$ cat src/rtl/alu_driver.sv
// Sequencer that feeds an external combinational ALU from a 4-entry register
// file. It runs one command at a time: load-immediate or ALU op, then a response.
module alu_driver #(
  parameter int W = 4
) (
  input  logic         clk,
  input  logic         rst_n,
  input  logic         cmd_valid,
  output logic         cmd_ready,
  input  logic         cmd_load,
  input  logic [2:0]   cmd_op,
  input  logic [1:0]   cmd_dst,
  input  logic [1:0]   cmd_srca,
  input  logic [1:0]   cmd_srcb,
  input  logic [W-1:0] cmd_imm,
  output logic [W-1:0] alu_a,
  output logic [W-1:0] alu_b,
  output logic [2:0]   alu_ctrl,
  input  logic [W-1:0] alu_out,
  input  logic         alu_co,
  input  logic         alu_ovf,
  input  logic         alu_z,
  input  logic         alu_n,
  output logic         rsp_valid,
  input  logic         rsp_ready,
  output logic [W-1:0] rsp_data,
  output logic [3:0]   rsp_flags
);

  // Handshakes: a command transfers on a clk edge where cmd_valid & cmd_ready;
  // a response transfers on an edge where rsp_valid & rsp_ready. Once
  // rsp_valid rises it stays high with stable rsp_data/rsp_flags until the
  // transfer edge.

  typedef enum logic [1:0] {
    IDLE = 2'd0,
    EXEC = 2'd1,
    RESP = 2'd2
  } state_t;

  state_t         state_q, state_d;
  logic           ready_en_q;
  logic [W-1:0]   rf_q [4];
  logic [3:0]     flags_q;
  logic [W-1:0]   rsp_data_q;
  logic [W-1:0]   alu_a_q, alu_b_q;
  logic [2:0]     alu_ctrl_q;
  logic [1:0]     dst_q;
  logic           accept;
  logic           rsp_done;

  // ready_en_q keeps cmd_ready low during reset and until the first clk edge after release.
  assign cmd_ready = ready_en_q && (state_q == IDLE);
  assign accept    = cmd_valid && cmd_ready;
  assign rsp_valid = (state_q == RESP);
  assign rsp_done  = rsp_valid && rsp_ready;

  assign alu_a     = alu_a_q;
  assign alu_b     = alu_b_q;
  assign alu_ctrl  = alu_ctrl_q;
  assign rsp_data  = rsp_data_q;
  assign rsp_flags = flags_q;

  always_ff @(posedge clk or negedge rst_n) begin
    if (!rst_n) begin
      state_q    <= IDLE;
      ready_en_q <= 1'b0;
    end else begin
      state_q    <= state_d;
      ready_en_q <= 1'b1;
    end
  end

  always_comb begin
    state_d = state_q;
    case (state_q)
      IDLE: begin
        if (accept) state_d = cmd_load ? RESP : EXEC;
      end
      EXEC: state_d = RESP;
      RESP: begin
        if (rsp_done) state_d = IDLE;
      end
      default: state_d = IDLE;
    endcase
  end

  // Sources are read at acceptance, so dst == src sees the old value.
  always_ff @(posedge clk or negedge rst_n) begin
    if (!rst_n) begin
      for (int i = 0; i < 4; i++) rf_q[i] <= '0;
      flags_q    <= '0;
      rsp_data_q <= '0;
      alu_a_q    <= '0;
      alu_b_q    <= '0;
      alu_ctrl_q <= '0;
      dst_q      <= '0;
    end else begin
      if (accept) begin
        dst_q <= cmd_dst;
        if (cmd_load) begin
          rf_q[cmd_dst] <= cmd_imm;
          rsp_data_q    <= cmd_imm;
        end else begin
          alu_a_q    <= rf_q[cmd_srca];
          alu_b_q    <= rf_q[cmd_srcb];
          alu_ctrl_q <= cmd_op;
        end
      end
      if (state_q == EXEC) begin
        rf_q[dst_q] <= alu_out;
        rsp_data_q  <= alu_out;
        flags_q     <= {alu_n, alu_z, alu_co, alu_ovf};
      end
    end
  end

  a_rsp_stable: assert property (
    @(posedge clk) disable iff (!rst_n)
      (rsp_valid && !rsp_ready) |=> (rsp_valid && $stable(rsp_data) && $stable(rsp_flags))
  );

  a_ready_only_idle: assert property (
    @(posedge clk) disable iff (!rst_n)
      cmd_ready |-> (state_q == IDLE)
  );

endmodule
$ cat config.mk
export PLATFORM = asap7
export DESIGN_NAME = alu_driver
export DESIGN_NICKNAME = d
export VERILOG_FILES = /design/src/rtl/alu_driver.sv
export SDC_FILE = /design/constraint.sdc
export NUM_CORES = 1
export LEC_CHECK = 0
export BUFFER_PORTS_ARGS = -buffer_cell BUFx2_ASAP7_75t_R
export CAP_MARGIN = 20
export CORE_ASPECT_RATIO = 1.5
export CORE_MARGIN = 1
export CORE_UTILIZATION = 50
export CORNER = BC
export CTS_CLUSTER_SIZE = 14
export DETAILED_ROUTE_END_ITERATION = 8
export PLACE_DENSITY_LB_ADDON = 0.2
export REMOVE_ABC_BUFFERS = 1
export SLEW_MARGIN = 20
export SYNTH_ARGS = -nofsm -noshare
export SYNTH_HDL_FRONTEND = slang
export SYNTH_SLANG_ARGS = --single-unit
$ cat constraint.sdc
# times in ps, capacitances in fF
create_clock -name clk -period 180 [get_ports clk]
set_clock_uncertainty 15 [all_clocks]
set_input_delay 18 -clock clk [delete_from_list [all_inputs] [get_ports clk]]
set_output_delay 18 -clock clk [all_outputs]
set_load 0.5 [all_outputs]
==> results of run 1 <==
cell usage after synthesis:
master / instances / area [sq um]
DFFASRHQNx1: 40 / 15.2
INVx1: 38 / 1.66
OA211x2: 24 / 2.80
NAND2x1: 22 / 1.92
OR3x1: 15 / 1.31
AND4x1: 14 / 1.43
AO21x1: 14 / 1.22
OA21x2: 11 / 1.12
OR4x1: 9 / 0.919
AND3x1: 8 / 0.700
BUFx3: 8 / 0.700
OA22x2: 8 / 1.17
OR2x2: 7 / 0.612
AO221x1: 5 / 0.729
BUFx2: 5 / 0.365
NOR2x1: 5 / 0.437
AND2x2: 4 / 0.350
AOI21x1: 4 / 0.467
BUFx4f: 2 / 0.233
INVx2: 2 / 0.117
AND2x4: 1 / 0.146
BUFx6f: 1 / 0.146
NAND2x2: 1 / 0.146
OA33x2: 1 / 0.146
OR3x2: 1 / 0.102
OR4x2: 1 / 0.117
TIEHIx1: 1 / 0.0437
timing repair:
item                                    4_1_cts  5_1_grt
gates cloned                                  1        1
hold endpoints to repair                     66        0
pin swaps                                    13        6
endpoints found under the setup margin       36       33
resized for setup                            11        3
setup buffers                                 5        0
hold buffers                                 43        0
power breakdown:
| part | leakage [nW] | switching, mW | internal (mW) |
|---|---|---|---|
| Clock | 0.756 | 0.118 | 0.118 |
| Combinational | 18.8 | 0.226 | 0.312 |
| Sequential | 4.73 | 0.0851 | 0.500 |
| Total | 24.3 | 0.429 | 0.929 |
cells in the final DEF (no fill, tap or decap):
| cell type | n |
|---|---|
| AND2x2 | 4 |
| AND2x4 | 2 |
| AND3x1 | 7 |
| AND3x4 | 1 |
| AND4x1 | 13 |
| AND4x2 | 1 |
| AO21x1 | 14 |
| AO221x1 | 5 |
| AOI21x1 | 4 |
| BUFx12 | 2 |
| BUFx2 | 93 |
| BUFx3 | 17 |
| BUFx6f | 4 |
| DFFASRHQNx1 | 40 |
| INVx1 | 36 |
| INVx2 | 3 |
| INVx3 | 1 |
| INVx5 | 1 |
| NAND2x1 | 22 |
| NAND2x2 | 1 |
| NOR2x1 | 5 |
| OA211x2 | 24 |
| OA21x2 | 11 |
| OA22x2 | 8 |
| OA33x2 | 1 |
| OR2x2 | 7 |
| OR3x1 | 15 |
| OR3x2 | 2 |
| OR4x1 | 8 |
| OR4x2 | 2 |
| TIEHIx1 | 41 |
worst max-delay path: cells and delay by family (launching register included):
family | cells | cell delay [ps]
AO/OA/AOI/OAI | 1 | 20
buffers and inverters | 2 | 38
flip-flops | 1 | 50
AND/OR/NAND/NOR | 2 | 45
cells by family (layout without fill, tap and decap cells):
logic type / Yosys count / count (layout)
compound gates: 67 / 67
buf+inv: 56 / 157
flops: 40 / 40
other cells: 1 / 41
simple gates: 88 / 90
registers in the layout (all words and copies together) (netlist names):
register,cells
state_q,2
dst_q,2
alu_a,4
rsp_data,4
ready_en_q,1
alu_ctrl,3
rf_q,16
rsp_flags,4
alu_b,4
routing by layer:
| metal | vias up | share of wire, % | track usage, % |
|---|---|---|---|
| M7 | - | 0 | 0 |
| M6 | 0 | 0 | 0 |
| M5 | 0 | 2.9 | 2.84 |
| M4 | 29 | 9.4 | 2.67 |
| M3 | 192 | 58 | 23.5 |
| M2 | 1572 | 29 | 17.3 |
| M1 | 1128 | - | - |
layout make-up:
class,count,area [sq um]
clock inverter,1,0.102
multi-input combinational,157,16.2
fill,378,20.3
inverter,40,1.82
tap,74,2.16
tie,41,1.79
timing repair buffer,109,8.49
clock buffer,7,0.831
sequential,40,15.2
worst paths after layout:
kind	slack, ps	from	endpoint	depth (start not counted)
worst max-delay path	-4	state_q[0]	rf_q[9]	5
worst min-delay path	2	rst_n	alu_ctrl[2]	3
worst max register to register	-4	state_q[0]	rf_q[9]	5
worst min register to register	34	rsp_flags[0]	rsp_flags[0]	2
max in group asynchronous	116	rst_n	rf_q[1]	3
min in group clk	3	rsp_ready	state_q[1]	5
==> results by group, run 1 <==
Floorplan
  • Starting density of the core: 51.2%
  • FP Rows: 37
  • Io pins: 47
  • Vert. Die Dim: 12.1 um
  • Die area: 106 sq um
  • Die W: 8.76 um
  • Core area: 66.9 sq um

Run
  • MaxCap Viol Count: 0

Setup path
  • Required time worst endpoint: 193 ps
  • Crit-path cells: BUFx3, OR4x2, BUFx3, NAND2x1, OA211x2
  • Critical path endpoint category: register
  • Critical path fanouts, max: 6
  • Worst Path Arrival: 197 ps
  • Crit start category: register
  • CP peak stage delay: 50 ps
  • Worst Setup Path Type: reg -> reg
  • CP dominant cell by count: BUFx3
  • CP max-delay cell: DFFASRHQNx1

STA
  • Relative slew slack: 59.3%
  • Final Cycle Share: 102%
  • Max Slew Vio Count: 0
  • Endpoints failing setup: 27
  • RSZ-0062 raised after global routing: true
  • Hold slack: 2.02 ps
  • Worst Setup Slack, final: -4.22 ps
  • Fmax: 5430 MHz
  • Min cycle time layout: 184 ps
  • Worst-Margin Slew: 130 ps
  • Hold Violations, Final: 0
  • Setup TNS Final: -51.9 ps

Power and ir drop
  • P_leak: 24.3 nW
  • Power density over cell area: 29,100 nW/um^2
  • Tot Pwr: 1.36 mW
  • Max IR drop VDD: 6.54 mV

Synthesis
  • Register area share after synthesis: 44.2%
  • Mean area per synthesized cell: 0.136 sq um
  • Synth warn: 1
  • Fraction of the mapped netlist area in adder cells: 0%
  • Synthesized flop and latch total: 40
  • Netlist Area Pre-Place: 34.3 sq um
  • Largest family of logic cells by synthesized area: simple AND/OR/NAND/NOR gates
  • Cell count after synthesis: 252
  • Synth unique cells: 27
  • Complex-gate fraction of the synthesized area: 22.3%
  • XOR/XNOR Fraction of Synth Area: 0%
  • Simple-gate share of the synthesized area: 23.9%

Global route
  • Gr usage total: 9.62%
  • GR Overflow Total: 0
  • Global-route wire length before repair: 1300 um
  • Largest net degree at the start of global routing: 41
  • Number of global-route vias before repair: 2,782

Routing
  • Via density per instance: 6.23
  • Routed wl M4: 75 um
  • Post-Route WL: 802 um
  • Wirelength per Cell: 1.71 um
  • M2 wire length: 236 um
  • M3 wire len: 468 um
  • Iteration-0 DRC Markers: 92
  • Pre-antenna DRT Iters: 3
  • Detail Route Antenna Nets: 0
  • Via count: 2,921
  • DRC Markers: 0

Clock network
  • H-Tree Depth: 2
  • Max clock buf depth: 2
  • CTS Buf Count: 5
  • Clk sinks: 40
  • Clock latency at the later pin of the worst-skew pair: 41 ps
  • CTS root buf: BUFx2
  • TritonCTS clock tree: done
  • Clk slew on worst S/H paths: 30 ps

Placement
  • Pre-CTS setup slack: -4.19 ps
  • DP Area: 41.5 sq um
  • Placer Congestion: 0.555
  • Placed cell count: 411
  • DP Wirelength: 567 um
  • Port-buffer cells: 46

Run status
  • Status: complete, but fails checks
  • Failing checks: setup timing

Cells and area
  • Synthesis-to-finish area growth: 35.9%
  • # diodes: 0
  • Finished Cell Area: 46.6 sq um
  • Final #Nets: 420
  • Share of cells above drive strength 1: 46.8%
  • Final core utilization: 69.7%
  • Final non-filler cell total: 469

Min path
  • Hold WC Path Type: in -> async
Note: power is estimated with default switching activity, not from simulation.
==> run 2: changes to the inputs <==
--- a/config.mk
+++ b/config.mk
@@ -5,7 +5,6 @@
 export SDC_FILE = /design/constraint.sdc
 export NUM_CORES = 1
 export LEC_CHECK = 0
-export BUFFER_PORTS_ARGS = -buffer_cell BUFx2_ASAP7_75t_R
 export CAP_MARGIN = 20
 export CORE_ASPECT_RATIO = 1.5
 export CORE_MARGIN = 1
@@ -13,7 +12,8 @@
 export CORNER = BC
 export CTS_CLUSTER_SIZE = 14
 export DETAILED_ROUTE_END_ITERATION = 8
-export PLACE_DENSITY_LB_ADDON = 0.2
+export DONT_BUFFER_PORTS = 1
+export PLACE_DENSITY = 0.7
 export REMOVE_ABC_BUFFERS = 1
 export SLEW_MARGIN = 20
 export SYNTH_ARGS = -nofsm -noshare
==> results by group, run 2 (same netlist as run 1, synthesis figures left out) <==
Run status
  • Status: complete, but fails checks
  • Failing checks: setup timing

Cells and area
  • Share of cells above drive strength 1: 44.6%
  • # diodes: 0
  • Most frequent cells in the layout: 75 x BUFx2, 41 x TIEHIx1, 40 x DFFASRHQNx1
  • Number of flip-flops in the largest register: 16
  • Commonest non-fill, non-tap cell in the layout: BUFx2
  • Final #Nets: 402
  • Synthesis-to-finish area growth: 33.0%
  • Finished Cell Area: 45.6 sq um
  • Biggest register: rf_q
  • Final non-filler cell total: 451

Placement
  • Placer Congestion: 0.568
  • DP Wirelength: 568 um
  • Placed cell count: 365
  • DP Area: 38.3 sq um
  • Port-buffer cells: 0

Global route
  • Gr usage total: 10.0%
  • Global-route wire length before repair: 1320 um
  • GR Overflow Total: 0
  • Largest net degree at the start of global routing: 35
  • Number of global-route vias before repair: 2,733

STA
  • Fmax: 5370 MHz
  • Worst Setup Slack, final: -6.35 ps
  • Final Cycle Share: 104%
  • Max Slew Vio Count: 0
  • Endpoints failing setup: 23
  • Hold slack: 1.90 ps
  • RSZ-0062 raised after global routing: true
  • Hold Violations, Final: 0
  • Min cycle time layout: 186 ps
  • Relative slew slack: 67.0%
  • Worst-Margin Slew: 106 ps

Floorplan
  • Io pins: 47
  • Starting density of the core: 51.2%
  • Vert. Die Dim: 12.1 um
  • FP Rows: 37
  • Core area: 66.9 sq um
  • Die W: 8.76 um
  • Die area: 106 sq um

Run
  • MaxCap Viol Count: 0

Setup path
  • Worst Setup Path Type: reg -> reg
  • Critical path's top delay family: simple AND/OR/NAND/NOR gates
  • Worst Path Arrival: 208 ps
  • Critical path fanouts, max: 6
  • CP peak stage delay: 53 ps
  • Required time worst endpoint: 201 ps
  • Crit-path cells: BUFx3, NAND2x2, OR3x2, OR4x1, OA211x2
  • Critical path endpoint category: register
  • CP max-delay cell: DFFASRHQNx1
  • Worst Path Buf+Inv: 1
  • Crit start category: register

Power and ir drop
  • Internal: 0.905 mW
  • Power density over cell area: 28,800 nW/um^2
  • Share of total power in the clock network: 18.9%
  • Net switching power: 0.408 mW
  • Max IR drop VDD: 6.84 mV
  • P_leak: 23.9 nW
  • Tot Pwr: 1.31 mW
  • Sequential Power Share: 44.7%
  • Sw Share: 31.1%
  • Comb pwr share: 36.3%

Routing
  • Via density per instance: 6.46
  • DRC Markers: 0
  • Post-Route WL: 890 um
  • Iteration-0 DRC Markers: 54
  • Pre-antenna DRT Iters: 4
  • Via count: 2,913
  • Detail Route Antenna Nets: 0
  • Wirelength per Cell: 1.97 um

Clock network
  • H-Tree Depth: 2
  • CTS root buf: BUFx2
  • Clk slew on worst S/H paths: 27 ps
  • Clock latency at the later pin of the worst-skew pair: 40 ps
  • Clk sinks: 40
  • CTS Buf Count: 5
  • Max clock buf depth: 2
  • TritonCTS clock tree: done

Min path
  • Hold WC Path Type: in -> reg
run 2: tightest hold or removal path, stage by stage:
cell     delay (ps)
BUFx2            11
BUFx2            15
AND4x1           13
AO221x1          15
run 2: cell type report:
cell class / instances / area, sq um
clock buffer: 8 / 1.01
fill: 342 / 21.3
inverter: 40 / 1.81
multi-input combinational: 157 / 16.2
sequential: 40 / 15.2
tap: 74 / 2.16
tie: 41 / 1.79
timing repair buffer: 91 / 7.46
run 2: power by group through the flow:
stage	combinational, mW	sequential, mW	clock (mW)
after floorplan	0.347	0.597	0
after global placement	0.407	0.596	0
after detailed placement	0.411	0.598	0
after CTS	0.464	0.588	0.250
after global routing	0.500	0.595	0.260
final	0.477	0.587	0.249
run 2: metal layers:
metal / GRT usage (%) / part of all wire, % / vias to the layer above / wire length, um
M7: 0 / 0.34 / - / 3
M1: - / - / 1092 / -
M2: 17.4 / 27 / 1540 / 244
M5: 4.14 / 4.8 / 2 / 43
M3: 24.1 / 57 / 234 / 511
M6: 0 / 0 / 2 / 0
M4: 2.78 / 9.7 / 43 / 86
run 2: path summary, 6_finish.rpt:
check                              from      endpoint  slack [ps]  depth (start not counted)
max                          state_q[0]   rsp_data[3]          -6                          5
min reg2reg                rsp_flags[0]  rsp_flags[0]          34                          2
max reg2reg                  state_q[0]   rsp_data[3]          -6                          5
max in group asynchronous         rst_n      rf_q[11]         101                          5
min in group asynchronous         rst_n  rsp_flags[3]           3                          5
min                          alu_out[2]      rf_q[14]           2                          4
run 2: per-stage QoR:
stage / util (%) / setup slack (ps) / setup TNS, ps
2_1_floorplan: - / -37.5 / -740
3_3_place_gp: 57.2 / -2.75 / -21.6
3_5_place_dp: 57.2 / -3.84 / -36.8
4_1_cts: 66.5 / -5.16 / -28.6
5_1_grt: 68.2 / -9.85 / -194
6_report: 68.2 / -6.35 / -109
run 2: what timing repair did:
action / 4_1_cts / 5_1_grt
setup endpoints to repair: 22 / 31
hold buffers: 66 / 4
pin swaps: 8 / 13
setup buffers: 1 / 3
hold endpoints to repair: 79 / 12
resized for setup: 5 / 10
gates cloned: 1 / 3
==> run 3: changes to the inputs <==
--- a/config.mk
+++ b/config.mk
@@ -15,6 +15,7 @@
 export DONT_BUFFER_PORTS = 1
 export PLACE_DENSITY = 0.7
 export REMOVE_ABC_BUFFERS = 1
+export SKIP_LAST_GASP = 1
 export SLEW_MARGIN = 20
 export SYNTH_ARGS = -nofsm -noshare
 export SYNTH_HDL_FRONTEND = slang
==> results by group, run 3 (same netlist as run 1, synthesis figures left out) <==
Floorplan
  • Core area: 66.9 sq um
  • Die W: 8.76 um
  • Vert. Die Dim: 12.1 um
  • Starting density of the core: 51.2%
  • Die area: 106 sq um
  • FP Rows: 37
  • Io pins: 47

Clock network
  • H-Tree Depth: 2
  • CTS root buf: BUFx2
  • Clock latency at the later pin of the worst-skew pair: 40 ps
  • CTS Buf Count: 5
  • Clk slew on worst S/H paths: 27 ps
  • Clk sinks: 40
  • TritonCTS clock tree: done
  • Max clock buf depth: 2

Setup path
  • Worst Setup Path Type: reg -> reg
  • Crit start category: register
  • Critical path fanouts, max: 11
  • Required time worst endpoint: 203 ps
  • Critical path endpoint category: register
  • Worst Path Arrival: 211 ps

STA
  • Final Cycle Share: 104%
  • Worst-Margin Slew: 106 ps
  • Fmax: 5330 MHz
  • Relative slew slack: 66.9%
  • Setup TNS Final: -132 ps
  • Endpoints failing setup: 23
  • Hold Violations, Final: 0
  • Worst Setup Slack, final: -7.59 ps
  • Min cycle time layout: 188 ps
  • Max Slew Vio Count: 0
  • RSZ-0062 raised after global routing: true

Placement
  • Port-buffer cells: 0
  • DP Wirelength: 568 um
  • Placer Congestion: 0.568

Run
  • MaxCap Viol Count: 0

Routing
  • Wirelength per Cell: 1.97 um
  • Via count: 2,903
  • M2 wire length: 244 um
  • DRC Markers: 0
  • M3 wire len: 513 um
  • Routed wl M4: 88 um
  • Detail Route Antenna Nets: 0
  • Iteration-0 DRC Markers: 48
  • Post-Route WL: 887 um
  • Via density per instance: 6.44
  • Pre-antenna DRT Iters: 4

Global route
  • Gr usage total: 10.0%
  • Number of global-route vias before repair: 2,738
  • Largest net degree at the start of global routing: 35
  • Global-route wire length before repair: 1320 um
  • GR Overflow Total: 0

Run status
  • Status: complete, but fails checks
  • Failing checks: setup timing

Cells and area
  • Share of cells above drive strength 1: 44.0%
  • Most frequent cells in the layout: 75 x BUFx2, 41 x TIEHIx1, 40 x DFFASRHQNx1
  • Synthesis-to-finish area growth: 33.1%
  • Number of flip-flops in the largest register: 16
  • # diodes: 0
  • Biggest register: rf_q
  • Commonest non-fill, non-tap cell in the layout: BUFx2
  • Final #Nets: 402

Power and ir drop
  • Power density over cell area: 28,800 nW/um^2
  • P_leak: 24.0 nW
  • Tot Pwr: 1.31 mW
  • Max IR drop VDD: 6.84 mV

Min path
  • Hold WC Path Type: in -> reg
-- run 3: final timing paths --
path	startpoint	to	slack (ps)	cells past startpoint
max reg2reg	state_q[0]	alu_b[1]	-8	6
max in group asynchronous	rst_n	rf_q[11]	100	5
min in group asynchronous	rst_n	rsp_flags[3]	4	5
max	state_q[0]	alu_b[1]	-8	6
min reg2reg	rsp_flags[0]	rsp_flags[0]	34	2
min	cmd_srca[1]	alu_a[3]	2	3
-- run 3: power breakdown --
group	switching (mW)	internal [mW]	total, mW	leakage [nW]
clock network	0.111	0.137	0.249	0.826
logic	0.209	0.269	0.477	18.4
registers	0.0876	0.499	0.587	4.73
-- run 3: stage by stage --
step	setup WS (ps)	utilization, %	hold slack [ps]	instances	instance area [sq um]
floorplan	-37.5	-	-13.9	276	34.6
global placement	-2.75	57.2	-12.6	365	38.3
detailed placement	-3.84	57.2	-12.7	365	38.3
CTS	-5.16	66.3	0.0155	441	44.3
global route	-10.1	68.2	0.0357	451	45.6
finish	-7.59	68.2	1.78	451	45.6
-- run 3: critical path, cell delays in order (launching register included) --
cell,delay (ps)
DFFASRHQNx1,53
BUFx3,19
NAND2x2,8
OR4x2,37
BUFx6f,18
OR3x1,20
OA21x2,13
-- run 3: layout make-up --
cell class	count	area, sq um
repair buffers	92	7.61
fillers	342	21.3
multi-input cells	156	16.1
flip-flops and latches	40	15.2
well taps	74	2.16
clock buffers	8	1.01
inverters	40	1.81
tie cells	41	1.79
-- run 3: routing by layer --
| layer | part of all wire (%) | up-vias | GRT usage (%) |
|---|---|---|---|
| M3 | 58 | 220 | 24.2 |
| M7 | 0 | - | 0 |
| M6 | 0 | 0 | 0 |
| M4 | 9.9 | 38 | 2.82 |
| M2 | 28 | 1554 | 17.3 |
| M5 | 4.5 | 0 | 4.14 |
| M1 | - | 1091 | - |
-- run 3: timing repair --
item / CTS / global route
endpoints found under the hold margin: 78 / 12
setup buffers: 1 / 4
cloned: 1 / 2
setup endpoints to repair: 22 / 33
hold buffers: 66 / 4
pin swaps: 7 / 14
gates resized for setup: 3 / 11
